===== src/rtl/power_arbiter_if.sv =====
// Reactor power bus bundle between the subsystems (master) and power_arbiter (slave).
// The subsystems drive req/temp; the arbiter drives grant/mode/pwr/lockout.
interface power_arbiter_if #(
   parameter int N = 5
);
   logic [2:0]   req;
   logic [N-1:0] temp;
   logic [2:0]   grant;
   logic [3:0]   mode;
   logic         pwr;
   logic         lockout;

   modport master (output req, temp, input grant, mode, pwr, lockout);
   modport slave  (input req, temp, output grant, mode, pwr, lockout);
endinterface


===== src/rtl/power_arbiter.sv =====
// Round-robin, fixed-quantum arbiter for the reactor power bus (nav/weapons/shield).
// Optional thermal lockout with a shield-only cooldown is built with POWER_ARB_THERMAL_LOCK_EN.
module power_arbiter #(
   parameter int N       = 5,
   parameter int QUANTUM = 8,
   parameter int TEMP_HI = 28,
   parameter int TEMP_LO = 16
) (
   input  logic           clk,
   input  logic           rst,
   power_arbiter_if.slave bus
);
   localparam int QW = $clog2(QUANTUM);
   localparam logic [QW-1:0] QMAX = QW'(QUANTUM - 1);

   typedef enum logic [1:0] {IDLE, GRANT, SWITCH, COOL} state_t;

   state_t        state_q, state_d;
   logic [1:0]    owner_q, owner_d;
   logic [1:0]    ptr_q, ptr_d;
   logic [QW-1:0] qcnt_q, qcnt_d;
   logic [2:0]    grant_q, grant_d;
   logic [2:0]    pick;
   logic          thermal;

   // Returns {found, index} of the first requester at or after p, wrapping mod 3.
   function automatic logic [2:0] rr_pick(input logic [2:0] r, input logic [1:0] p);
      logic [2:0] res;
      logic [1:0] cand;
      res = 3'b000;
      for (int i = 0; i < 3; i++) begin
         cand = 2'((int'(p) + i) % 3);
         if (!res[2] && r[cand]) res = {1'b1, cand};
      end
      return res;
   endfunction

   function automatic logic [1:0] next_ptr(input logic [1:0] o);
      return (o == 2'd2) ? 2'd0 : o + 2'd1;
   endfunction

`ifdef POWER_ARB_THERMAL_LOCK_EN
   logic lockout_q, lockout_d;
   logic cool_exit;
   assign thermal   = int'(bus.temp) >= TEMP_HI;
   assign cool_exit = int'(bus.temp) <= TEMP_LO;
   assign bus.lockout = lockout_q;
`else
   logic unused_temp;
   assign thermal     = 1'b0;
   assign unused_temp = ^bus.temp;
   assign bus.lockout = 1'b0;
`endif

   assign pick = rr_pick(bus.req, ptr_q);

   always_comb begin
      state_d = state_q;
      owner_d = owner_q;
      ptr_d   = ptr_q;
      qcnt_d  = qcnt_q;
      grant_d = 3'b000;
`ifdef POWER_ARB_THERMAL_LOCK_EN
      lockout_d = 1'b0;
`endif
      case (state_q)
         IDLE, SWITCH: begin
            if (thermal) begin
               state_d = COOL;
            end else if (pick[2]) begin
               owner_d = pick[1:0];
               qcnt_d  = '0;
               state_d = GRANT;
            end else begin
               state_d = IDLE;
            end
         end
         GRANT: begin
            // A shield owner is already the cooldown consumer, so heat does not evict it.
            if (thermal && owner_q != 2'd2) begin
               state_d = COOL;
               ptr_d   = next_ptr(owner_q);
            end else if (!bus.req[owner_q]) begin
               state_d = SWITCH;
               ptr_d   = next_ptr(owner_q);
            end else if (qcnt_q == QMAX) begin
               if ((bus.req & ~(3'b001 << owner_q)) != 3'b000) begin
                  state_d = SWITCH;
                  ptr_d   = next_ptr(owner_q);
               end else begin
                  qcnt_d = '0;
               end
            end else begin
               qcnt_d = qcnt_q + 1'b1;
            end
         end
`ifdef POWER_ARB_THERMAL_LOCK_EN
         COOL: begin
            if (cool_exit) state_d = IDLE;
         end
`endif
         default: state_d = IDLE;
      endcase

      // Outputs are registered from the next state so they line up with it.
      case (state_d)
         GRANT: grant_d = 3'b001 << owner_d;
`ifdef POWER_ARB_THERMAL_LOCK_EN
         COOL: begin
            grant_d   = {bus.req[2], 2'b00};
            lockout_d = 1'b1;
         end
`endif
         default: grant_d = 3'b000;
      endcase
   end

   always_ff @(posedge clk) begin
      if (rst) begin
         state_q <= IDLE;
         owner_q <= 2'd0;
         ptr_q   <= 2'd0;
         qcnt_q  <= '0;
         grant_q <= 3'b000;
`ifdef POWER_ARB_THERMAL_LOCK_EN
         lockout_q <= 1'b0;
`endif
      end else begin
         state_q <= state_d;
         owner_q <= owner_d;
         ptr_q   <= ptr_d;
         qcnt_q  <= qcnt_d;
         grant_q <= grant_d;
`ifdef POWER_ARB_THERMAL_LOCK_EN
         lockout_q <= lockout_d;
`endif
      end
   end

   assign bus.grant = grant_q;
   assign bus.mode  = {1'b0, grant_q};
   assign bus.pwr   = |grant_q;
endmodule


===== src/flat_wrapper.sv =====
// flat-port wrapper written by rule: the top's interface ports become plain ports
module power_arbiter_flat 
#(
   parameter int N       = 5,
   parameter int QUANTUM = 8,
   parameter int TEMP_HI = 28,
   parameter int TEMP_LO = 16
)
  (clk, rst, bus_req, bus_temp, bus_grant, bus_mode, bus_pwr, bus_lockout);
  power_arbiter_if #(.N(N)) bus_i ();
  input  logic clk;
  input  logic rst;
  input wire logic [$bits(bus_i.req)-1:0] bus_req;
  input wire logic [$bits(bus_i.temp)-1:0] bus_temp;
  output wire logic [$bits(bus_i.grant)-1:0] bus_grant;
  output wire logic [$bits(bus_i.mode)-1:0] bus_mode;
  output wire logic [$bits(bus_i.pwr)-1:0] bus_pwr;
  output wire logic [$bits(bus_i.lockout)-1:0] bus_lockout;
  assign bus_i.req = bus_req;
  assign bus_i.temp = bus_temp;
  assign bus_grant = bus_i.grant;
  assign bus_mode = bus_i.mode;
  assign bus_pwr = bus_i.pwr;
  assign bus_lockout = bus_i.lockout;
  power_arbiter #(.N(N), .QUANTUM(QUANTUM), .TEMP_HI(TEMP_HI), .TEMP_LO(TEMP_LO)) u_core (.clk(clk), .rst(rst), .bus(bus_i));
endmodule

===== config.mk =====
export PLATFORM = asap7
export DESIGN_NAME = power_arbiter_flat
export DESIGN_NICKNAME = d
export VERILOG_FILES = /design/src/rtl/power_arbiter_if.sv /design/src/rtl/power_arbiter.sv /design/src/flat_wrapper.sv
export SDC_FILE = /design/constraint.sdc
export NUM_CORES = 1
export LEC_CHECK = 0
export ABC_AREA = 1
export BUFFER_PORTS_ARGS = -buffer_cell BUFx2_ASAP7_75t_R
export CAP_MARGIN = 0
export CORE_MARGIN = 1
export CORE_UTILIZATION = 50
export CORNER = TC
export DETAILED_ROUTE_END_ITERATION = 16
export PLACE_DENSITY = 0.74
export SLEW_MARGIN = 20
export SYNTH_ARGS = -nofsm -noshare
export SYNTH_HDL_FRONTEND = slang
export SYNTH_SLANG_ARGS = --single-unit

===== constraint.sdc =====
# times in ps, capacitances in fF
create_clock -name clk -period 362 [get_ports clk]
set_clock_uncertainty 20 [all_clocks]
set_input_delay 90.5 -clock clk [delete_from_list [all_inputs] [get_ports clk]]
set_output_delay 90.5 -clock clk [all_outputs]
set_load 2 [all_outputs]

==> results.yml, run 1 <==
routing:
  wl_per_cell_um: 1.20
  drc: 0
  ant_nets: 0
  vias_per_cell: 5.37
  dr.pass1.iters: 2
  wl_m2_um: 73
  m3_length_um: 102
  dr_wl_m4_um: 7
  wirelength_um: 196
  drtIter0Drc: 20
  vias: 881
setup_path:
  critical-path-slowest-cell: "DFFHQNx1"
  required_ps: 372
  worstSetupEndpointType: "flip-flop"
  arrival_ps: 295
  endpoint: "u_core.bus.grant[0]"
  cp.depth: 10
  worstRegToRegCells: 10
  crit_family: "simple AND/OR/NAND/NOR gates"
  crit_start: "u_core.ptr_q[1]"
  r2r_slack_ps: 78
  criticalPathCategory: "flip-flop to flip-flop"
  r2r_end: "u_core.bus.grant[0]"
  crit_fanout: 6
  worstPathCellList: "INVx5, NAND2x2, NOR2x1, NOR2x1, NAND2x1, NAND2x1, OAI21x1, OAI21x1, NAND2x2, NOR2x2"
  cpPeakStageDelay_ps: 85
  crit_buf_inv: 1
  regToRegStartpoint: "u_core.ptr_q[1]"
  start_kind: "flip-flop"
cts:
  holdBufCountCts: 0
  numCtsBuffers: 3
  clkLatencyLatePin_ps: 42
  cts-root-buf: "BUFx2"
  cts_htree_levels: 1
  cts.sinks: 12
  cts_tree: "done"
  cts_resized: 0
  clk_pin_slew_ps: 26
  postCtsSetupBuffers: 0
  clockBufferDepth: 2
pwr:
  clkPwrFrac: 0.213
  power_frac_seq: 0.392
  power.density_nw_per_um2: 8300
  internal_power_mw: 0.0776
  switching_share: 0.398
  netSwitchingPower_mw: 0.0514
  finalPower_mw: 0.129
  comb_power_share: 0.395
  ir_worst_vdd_mv: 3.63
  p_leak_nw: 12.2
synth:
  ys_seq_area_frac: 0.250
  synth.most_common_cell: "NAND2x1"
  netlist_area_um2: 14.0
  synth-compound-area-share: 0.169
  synthArstFlopShare: 0
  synthSimpleGateAreaFrac: 0.435
  yosys_warnings: 1
  synthAdderAreaFrac: 0
  synth_common_cells: "NAND2x1 (15), DFFHQNx1 (12), INVx1 (12), NOR2x1 (12)"
  synth_comb_area_leader: "simple AND/OR/NAND/NOR gates"
  ys_ff_latch: 12
  ys_top_cells_by_area: "DFFHQNx1 (25%), NAND2x1 (9.4%), NOR2x1 (7.5%)"
  syn_inst: 118
  ys.flop_type: "DFFHQNx1"
  yosys.area.top_type: "DFFHQNx1"
  synth_xor_area_frac: 0.0115
  synth_cell_types: 30
  postSynthAreaPerCell_um2: 0.118
  yosysTopAreaCellShare: 0.250
floorplanning:
  die_w_um: 7.29
  ios: 19
  dieArea_um2: 53.1
  die-height_um: 7.29
  start_util: 0.520
  placementRows: 19
  fp.coreArea_um2: 26.9
finish:
  finish.utilization: 0.578
  final_nets: 137
  syn_to_final_growth_pct: 11.2
  fin_area_um2: 15.5
  fill_cells: 142
  final_layout_size_suffix_gt1_frac: 0.317
  multi_input_area_um2: 8.60
  regArea_um2: 3.50
  diodes: 0
timing:
  min_period_ps: 284
  finalWorstSetupSlack_ps: 77.7
  drv_slew: 0
  rsz0062_at_grt: "no"
  fin_crit_sh: 0.785
  max_slew_margin: 0.739
  setup_violations: 0
  finalSetupTns_ps: 0
  tightest_slew_ps: 83.4
  finalHoldViolCount: 0
  fmax_mhz: 3520
global_route:
  globalRouteOverflowTotal: 0
  grtUsageTotal: 0.0521
  grt_max_degree: 8
  grt_pass1_wl_um: 348
  grt_pass1_vias: 906
placed_design:
  io_buffer_count: 11
  dpl_cell_area_um2: 15.2
  place.gp.congestion: 0.465
  dp_hpwl_um: 171
  dp_slack_ps: 45.8
run_status:
  status: "finished clean"
job:
  cap_violations: 0
worst_hold_path:
  hold_path_class: "input port to flip-flop"
## registers in the layout (all words and copies together), names as in the netlist
register          cells
u_core.bus.grant      3
u_core.ptr_q          2
u_core.owner_q        2
u_core.qcnt_q         3
u_core.state_q        2
## kinds of logic after synthesis
logic type                Yosys count
AOI/OAI and AO/OA                  22
xor gates and xnor gates            1
and+or+nand+nor                    54
other                               1
DFF                                12
buffers and inverters              28
## power by group through the flow
stage | clock (mW) | sequential [mW] | combinational, mW
global placement | 0 | 0.0522 | 0.0507
detailed placement | 0 | 0.0524 | 0.0513
floorplan | 0 | 0.0500 | 0.0489
global route | 0.0288 | 0.0510 | 0.0537
finish | 0.0275 | 0.0506 | 0.0509
CTS | 0.0276 | 0.0506 | 0.0514
## how the worst min path moves through the flow
stage,startpoint,end,slack (ps),cells after the start
6_report,rst,u_core.qcnt_q[2],45,2
5_1_grt,rst,u_core.qcnt_q[1],45,2
4_1_cts,rst,u_core.qcnt_q[2],45,2
3_5_place_dp,u_core.qcnt_q[0],u_core.qcnt_q[0],55,2
3_3_place_gp,u_core.qcnt_q[0],u_core.qcnt_q[0],54,2
2_1_floorplan,u_core.qcnt_q[0],u_core.qcnt_q[0],50,2
## cell type report
class | count | area share
well taps | 38 | 0.0713
flip-flops and latches | 12 | 0.225
inverters | 20 | 0.0713
repair buffers | 11 | 0.0516
tie cells | 2 | 0.00563
multi-input cells | 77 | 0.553
clock buffers | 4 | 0.0216
## worst reg2reg max path, stage by stage (launching register included)
cell	delay [ps]
DFFHQNx1	85
INVx5	24
NAND2x2	23
NOR2x1	17
NOR2x1	13
NAND2x1	11
NAND2x1	13
OAI21x1	12
OAI21x1	29
NAND2x2	16
NOR2x2	10
## through the flow
step                instances  hold WS (ps)
floorplan                 119          50.2
global placement          160          54.4
detailed placement        160          55.1
CTS                       164          45.0
global route              164          44.8
finish                    164          44.6
## layer usage
layer / global-route usage / part of all wire
M2: 0.0993 / 0.37
M3: 0.112 / 0.52
M4: 0.0162 / 0.036
M5: 0.0266 / 0.061
M6: 0 / 0
M7: 0 / 0
## layout by cell type (no fill, tap or decap), drive strengths merged
cell    count
AOI21       7
AND3        4
NOR3        4
OR4         1
AND2        4
INV        20
OR3         2
AND5        1
BUF        15
TIELO       2
AO21        6
OAI21       7
OR5         1
XOR2        1
NAND2      20
OA21        2
DFFHQN     12
NAND3       4
NOR2       13
(Power assumes the default switching activity.)
==> run 2, diff against run 1 <==
==> constraint.sdc (replaced) <==
# times in ps, capacitances in fF
create_clock -name clk -period 295 [get_ports clk]
set_clock_uncertainty 20 [all_clocks]
set_input_delay 73.75 -clock clk [delete_from_list [all_inputs] [get_ports clk]]
set_output_delay 73.75 -clock clk [all_outputs]
set_load 2 [all_outputs]
==> run 2 against run 1 <==
Combinational power increased by 33%. Maximum frequency increased by 1.8%. Cell count increased by 3.0%. Final area increased by 2.8%. Critical endpoint unchanged. Critical path depth decreased by 1. Routed wire length increased by 5.1%. Sequential share of layout area decreased by 0.62 points.
==> results.yml, run 2 (same netlist as run 1, synthesis figures left out) <==
pwr:
  ir_worst_vdd_mv: 4.93
  finalPower_mw: 0.161
  internal_power_mw: 0.0982
  switching_share: 0.391
  netSwitchingPower_mw: 0.0631
  power_frac_seq: 0.377
  comb_power_share: 0.418
  p_leak_nw: 13.0
  power.density_nw_per_um2: 10100
  clkPwrFrac: 0.205
cts:
  holdBufCountCts: 0
  clkLatencyLatePin_ps: 41
  cts_tree: "done"
  cts_resized: 0
  clk_pin_slew_ps: 24
  cts_htree_levels: 1
  cts-root-buf: "BUFx2"
  cts.sinks: 12
  postCtsSetupBuffers: 0
  numCtsBuffers: 3
  clockBufferDepth: 2
timing:
  fin_crit_sh: 0.947
  rsz0062_at_grt: "no"
  hold_ws_ps: 30.1
  fmax_mhz: 3580
  setup_violations: 0
  drv_slew: 0
  finalSetupTns_ps: 0
  max_slew_margin: 0.752
  min_period_ps: 279
  finalHoldViolCount: 0
  tightest_slew_ps: 79.2
floorplanning:
  start_util: 0.520
  ios: 19
  die-height_um: 7.29
  dieArea_um2: 53.1
  die_w_um: 7.29
  placementRows: 19
  fp.coreArea_um2: 26.9
finish:
  final_cells: 169
  mostFrequentLayoutCells: "NAND2x1 (15), BUFx2 (14), INVx1 (12), NOR2x1 (12), DFFHQNx1 (12)"
  diodes: 0
  fill_cells: 159
  final_common_cell: "NAND2x1"
  final_nets: 142
  multi_input_area_um2: 8.60
  regArea_um2: 3.50
  final_layout_size_suffix_gt1_frac: 0.344
  syn_to_final_growth_pct: 14.3
job:
  cap_violations: 0
placed_design:
  io_buffer_count: 11
  dp_hpwl_um: 181
  dp_cells: 165
  place.gp.congestion: 0.460
routing:
  drtIter0Drc: 5
  wirelength_um: 206
  wl_per_cell_um: 1.22
  ant_nets: 0
  dr.pass1.iters: 2
  drc: 0
  vias_per_cell: 5.54
  vias: 936
setup_path:
  crit_fanout: 6
  endpoint: "u_core.bus.grant[0]"
  required_ps: 305
  arrival_ps: 289
  criticalPathCategory: "flip-flop to flip-flop"
  worstSetupEndpointType: "flip-flop"
  regToRegStartpoint: "u_core.ptr_q[0]"
  worstRegToRegCells: 9
  r2r_slack_ps: 16
  r2r_end: "u_core.bus.grant[0]"
  start_kind: "flip-flop"
  crit_start: "u_core.ptr_q[0]"
run_status:
  status: "finished clean"
global_route:
  grt_max_degree: 8
  grt_pass1_wl_um: 383
  grt_pass1_vias: 988
  grtUsageTotal: 0.0564
  globalRouteOverflowTotal: 0
worst_hold_path:
  hold_path_class: "input port to flip-flop"
[run 2: cell count changes in the layout (fill, tap and decap cells not counted), sizes merged]
cell / before / now
BUF: 15 / 20
[run 2: stage by stage]
step,setup slack [ps],utilization,cell area [µm²]
after floorplan,35.0,-,14.0
after global placement,8.95,0.582,15.6
after detailed placement,7.01,0.582,15.6
after CTS,13.5,0.595,16.0
after global routing,1.89,0.595,16.0
final,15.6,0.595,16.0
[run 2: power by group through the flow]
| stage | logic (mW) | registers [mW] | clock network (mW) |
|---|---|---|---|
| finish | 0.0675 | 0.0609 | 0.0330 |
| floorplan | 0.0600 | 0.0614 | 0 |
| global route | 0.0711 | 0.0612 | 0.0353 |
| CTS | 0.0682 | 0.0609 | 0.0335 |
| detailed placement | 0.0680 | 0.0630 | 0 |
| global placement | 0.0670 | 0.0629 | 0 |
[run 2: critical path: stages (launching register included)]
cell and delay [ps]:
DFFHQNx1 84, INVx3 28, NAND2x1 22, NAND3x1 22, NAND2x1 12, NAND2x1 12, OAI21x1 12, OAI21x1 29
NAND2x2 15, NOR2x2 10
[run 2: metal layers]
| layer | up-vias | wire length [µm] | part of all wire | global-route usage |
|---|---|---|---|---|
| M1 | 390 | - | - | - |
| M2 | 484 | 68 | 0.33 | 0.106 |
| M3 | 46 | 108 | 0.52 | 0.126 |
| M4 | 16 | 14 | 0.068 | 0.0138 |
| M5 | 0 | 15 | 0.073 | 0.0274 |
| M6 | 0 | 0 | 0 | 0 |
| M7 | - | 0 | 0 | 0 |
[run 2: how the worst min path moves through the flow]
stage | start | to | slack [ps] | cells after the start
finish | rst | u_core.qcnt_q[2] | 30 | 2
global route | rst | u_core.qcnt_q[2] | 29 | 2
CTS | rst | u_core.qcnt_q[2] | 30 | 2
detailed placement | u_core.state_q[0] | u_core.bus.grant[2] | 59 | 3
global placement | u_core.state_q[0] | u_core.bus.grant[2] | 59 | 3
floorplan | u_core.qcnt_q[0] | u_core.qcnt_q[0] | 50 | 2
[run 2: final cells by class]
class                           instances  area share
Timing Repair Buffer                   16      0.0776
Sequential cell                        12       0.219
Tap cell                               38      0.0693
Inverter                               20      0.0693
Multi-Input combinational cell         77       0.538
Clock buffer                            4      0.0210
Tie cell                                2     0.00547
==> run 3, diff against run 2 <==
--- a/config.mk
+++ b/config.mk
@@ -8,7 +8,6 @@
 export ABC_AREA = 1
 export BUFFER_PORTS_ARGS = -buffer_cell BUFx2_ASAP7_75t_R
 export CAP_MARGIN = 0
-export CORE_MARGIN = 1
 export CORE_UTILIZATION = 50
 export CORNER = TC
 export DETAILED_ROUTE_END_ITERATION = 16
==> constraint.sdc (replaced) <==
# times in ps, capacitances in fF
create_clock -name clk -period 340 [get_ports clk]
set_clock_uncertainty 20 [all_clocks]
set_input_delay 68 -clock clk [delete_from_list [all_inputs] [get_ports clk]]
set_output_delay 68 -clock clk [all_outputs]
set_load 2 [all_outputs]
==> run 3 against run 2 <==
Final area decreased by 2.7%. Critical path type unchanged. Critical endpoint unchanged. Global-route usage decreased by 0.38 points. Count of clock-buffer cells in the layout unchanged.
==> results.yml, run 3 (same netlist as run 1, synthesis figures left out) <==
timing:
  min_period_ps: 285
  finalSetupTns_ps: 0
  fin_crit_sh: 0.839
  rsz0062_at_grt: "no"
  setup_violations: 0
  finalHoldViolCount: 0
  tightest_slew_ps: 83.6
  max_slew_margin: 0.739
  fmax_mhz: 3510
  drv_slew: 0
pwr:
  ir_worst_vdd_mv: 3.85
  p_leak_nw: 12.2
  power.density_nw_per_um2: 8820
setup_path:
  start_kind: "flip-flop"
  r2r_slack_ps: 55
  r2r_end: "u_core.bus.grant[0]"
  worstSetupEndpointType: "flip-flop"
  criticalPathCategory: "flip-flop to flip-flop"
  cpPeakStageDelay_ps: 84
  worstPathCellList: "INVx5, NAND2x2, NOR2x1, NOR2x1, NAND2x1, NAND2x1, OAI21x1, OAI21x1, NAND2x2, NOR2x2"
  crit_fanout: 6
  crit_family: "simple AND/OR/NAND/NOR gates"
  crit_buf_inv: 1
  regToRegStartpoint: "u_core.ptr_q[1]"
  critical-path-slowest-cell: "DFFHQNx1"
  worstRegToRegCells: 10
  arrival_ps: 295
  required_ps: 350
floorplanning:
  dieArea_um2: 53.1
  die_w_um: 7.29
  fp.coreArea_um2: 26.9
  die-height_um: 7.29
  start_util: 0.520
  placementRows: 19
  ios: 19
worst_hold_path:
  hold_start: "rst"
  hold_end: "u_core.qcnt_q[2]"
  hold_path_class: "input port to flip-flop"
  whs_path_depth: 2
cts:
  cts.sinks: 12
  cts-root-buf: "BUFx2"
  cts_tree: "done"
  cts_resized: 0
  clockBufferDepth: 2
  holdBufCountCts: 0
  clkLatencyLatePin_ps: 42
  cts_htree_levels: 1
  numCtsBuffers: 3
  postCtsSetupBuffers: 0
  clk_pin_slew_ps: 25
routing:
  dr.pass1.iters: 2
  wirelength_um: 197
  drtIter0Drc: 37
  drc: 0
  vias: 892
  vias_per_cell: 5.44
  ant_nets: 0
  wl_m2_um: 69
  m3_length_um: 102
  wl_per_cell_um: 1.20
  dr_wl_m4_um: 11
finish:
  final_layout_size_suffix_gt1_frac: 0.317
  syn_to_final_growth_pct: 11.2
  final_nets: 137
  fill_cells: 155
  finish.utilization: 0.578
  final_common_cell: "NAND2x1"
  mostFrequentLayoutCells: "NAND2x1 (15), BUFx2 (14), INVx1 (12), NOR2x1 (12), DFFHQNx1 (12)"
  diodes: 0
job:
  cap_violations: 0
placed_design:
  dp_hpwl_um: 172
  io_buffer_count: 11
  place.gp.congestion: 0.464
run_status:
  status: "finished clean"
global_route:
  grtUsageTotal: 0.0526
  globalRouteOverflowTotal: 0
  grt_max_degree: 8
  grt_pass1_wl_um: 353
  grt_pass1_vias: 907
[run 3: cell count changes in the layout (fill, tap and decap cells not counted), sizes merged]
cell  previous run  this run
BUF             20        15
[run 3: worst register-to-register path: cells and delay by family, from the launching register on]
| kind | cells | stage delay [ps] |
|---|---|---|
| flops | 1 | 84 |
| compound gates | 2 | 41 |
| buf+inv | 1 | 23 |
| simple gates | 7 | 105 |
[run 3: final cells by class]
cell class                 count  area (µm²)  area share
clock buffer                   4       0.335      0.0216
tap                           38        1.11      0.0713
tie                            2      0.0875     0.00563
multi-input combinational     77        8.60       0.553
inverter                      20        1.11      0.0713
timing repair buffer          11       0.802      0.0516
sequential                    12        3.50       0.225
[run 3: through the flow]
step | setup WS, ps | total power [mW] | hold slack (ps) | area [µm²] | instances
floorplan | 80.0 | 0.105 | 50.2 | 14.0 | 119
global placement | 47.6 | 0.110 | 54.4 | 15.2 | 160
detailed placement | 46.9 | 0.110 | 55.1 | 15.2 | 160
CTS | 53.8 | 0.138 | 22.6 | 15.5 | 164
global route | 42.8 | 0.142 | 22.3 | 15.5 | 164
finish | 54.8 | 0.137 | 22.7 | 15.5 | 164
[run 3: layer usage]
metal,GRT usage,part of all wire,vias up
M1,-,-,380
M2,0.102,0.35,453
M3,0.113,0.52,41
M4,0.0171,0.056,18
M5,0.0249,0.066,0
M6,0,0,0
M7,0,0,-
[run 3: where the power goes]
group | switching (mW) | internal, mW | leakage (nW)
logic | 0.0340 | 0.0202 | 9.19
registers | 0.00574 | 0.0481 | 2.68
clock network | 0.0146 | 0.0144 | 0.341
[run 3: worst max path at each step]
stage / slack (ps) / end / from / cells past startpoint
6_report: 55 / u_core.bus.grant[0] / u_core.ptr_q[1] / 10
4_1_cts: 54 / u_core.bus.grant[0] / u_core.ptr_q[1] / 10
3_3_place_gp: 48 / u_core.owner_q[1] / bus_req[2] / 8
3_5_place_dp: 47 / u_core.owner_q[1] / bus_req[2] / 8
2_1_floorplan: 80 / u_core.qcnt_q[0] / u_core.owner_q[0] / 7
5_1_grt: 43 / u_core.bus.grant[0] / u_core.ptr_q[1] / 10
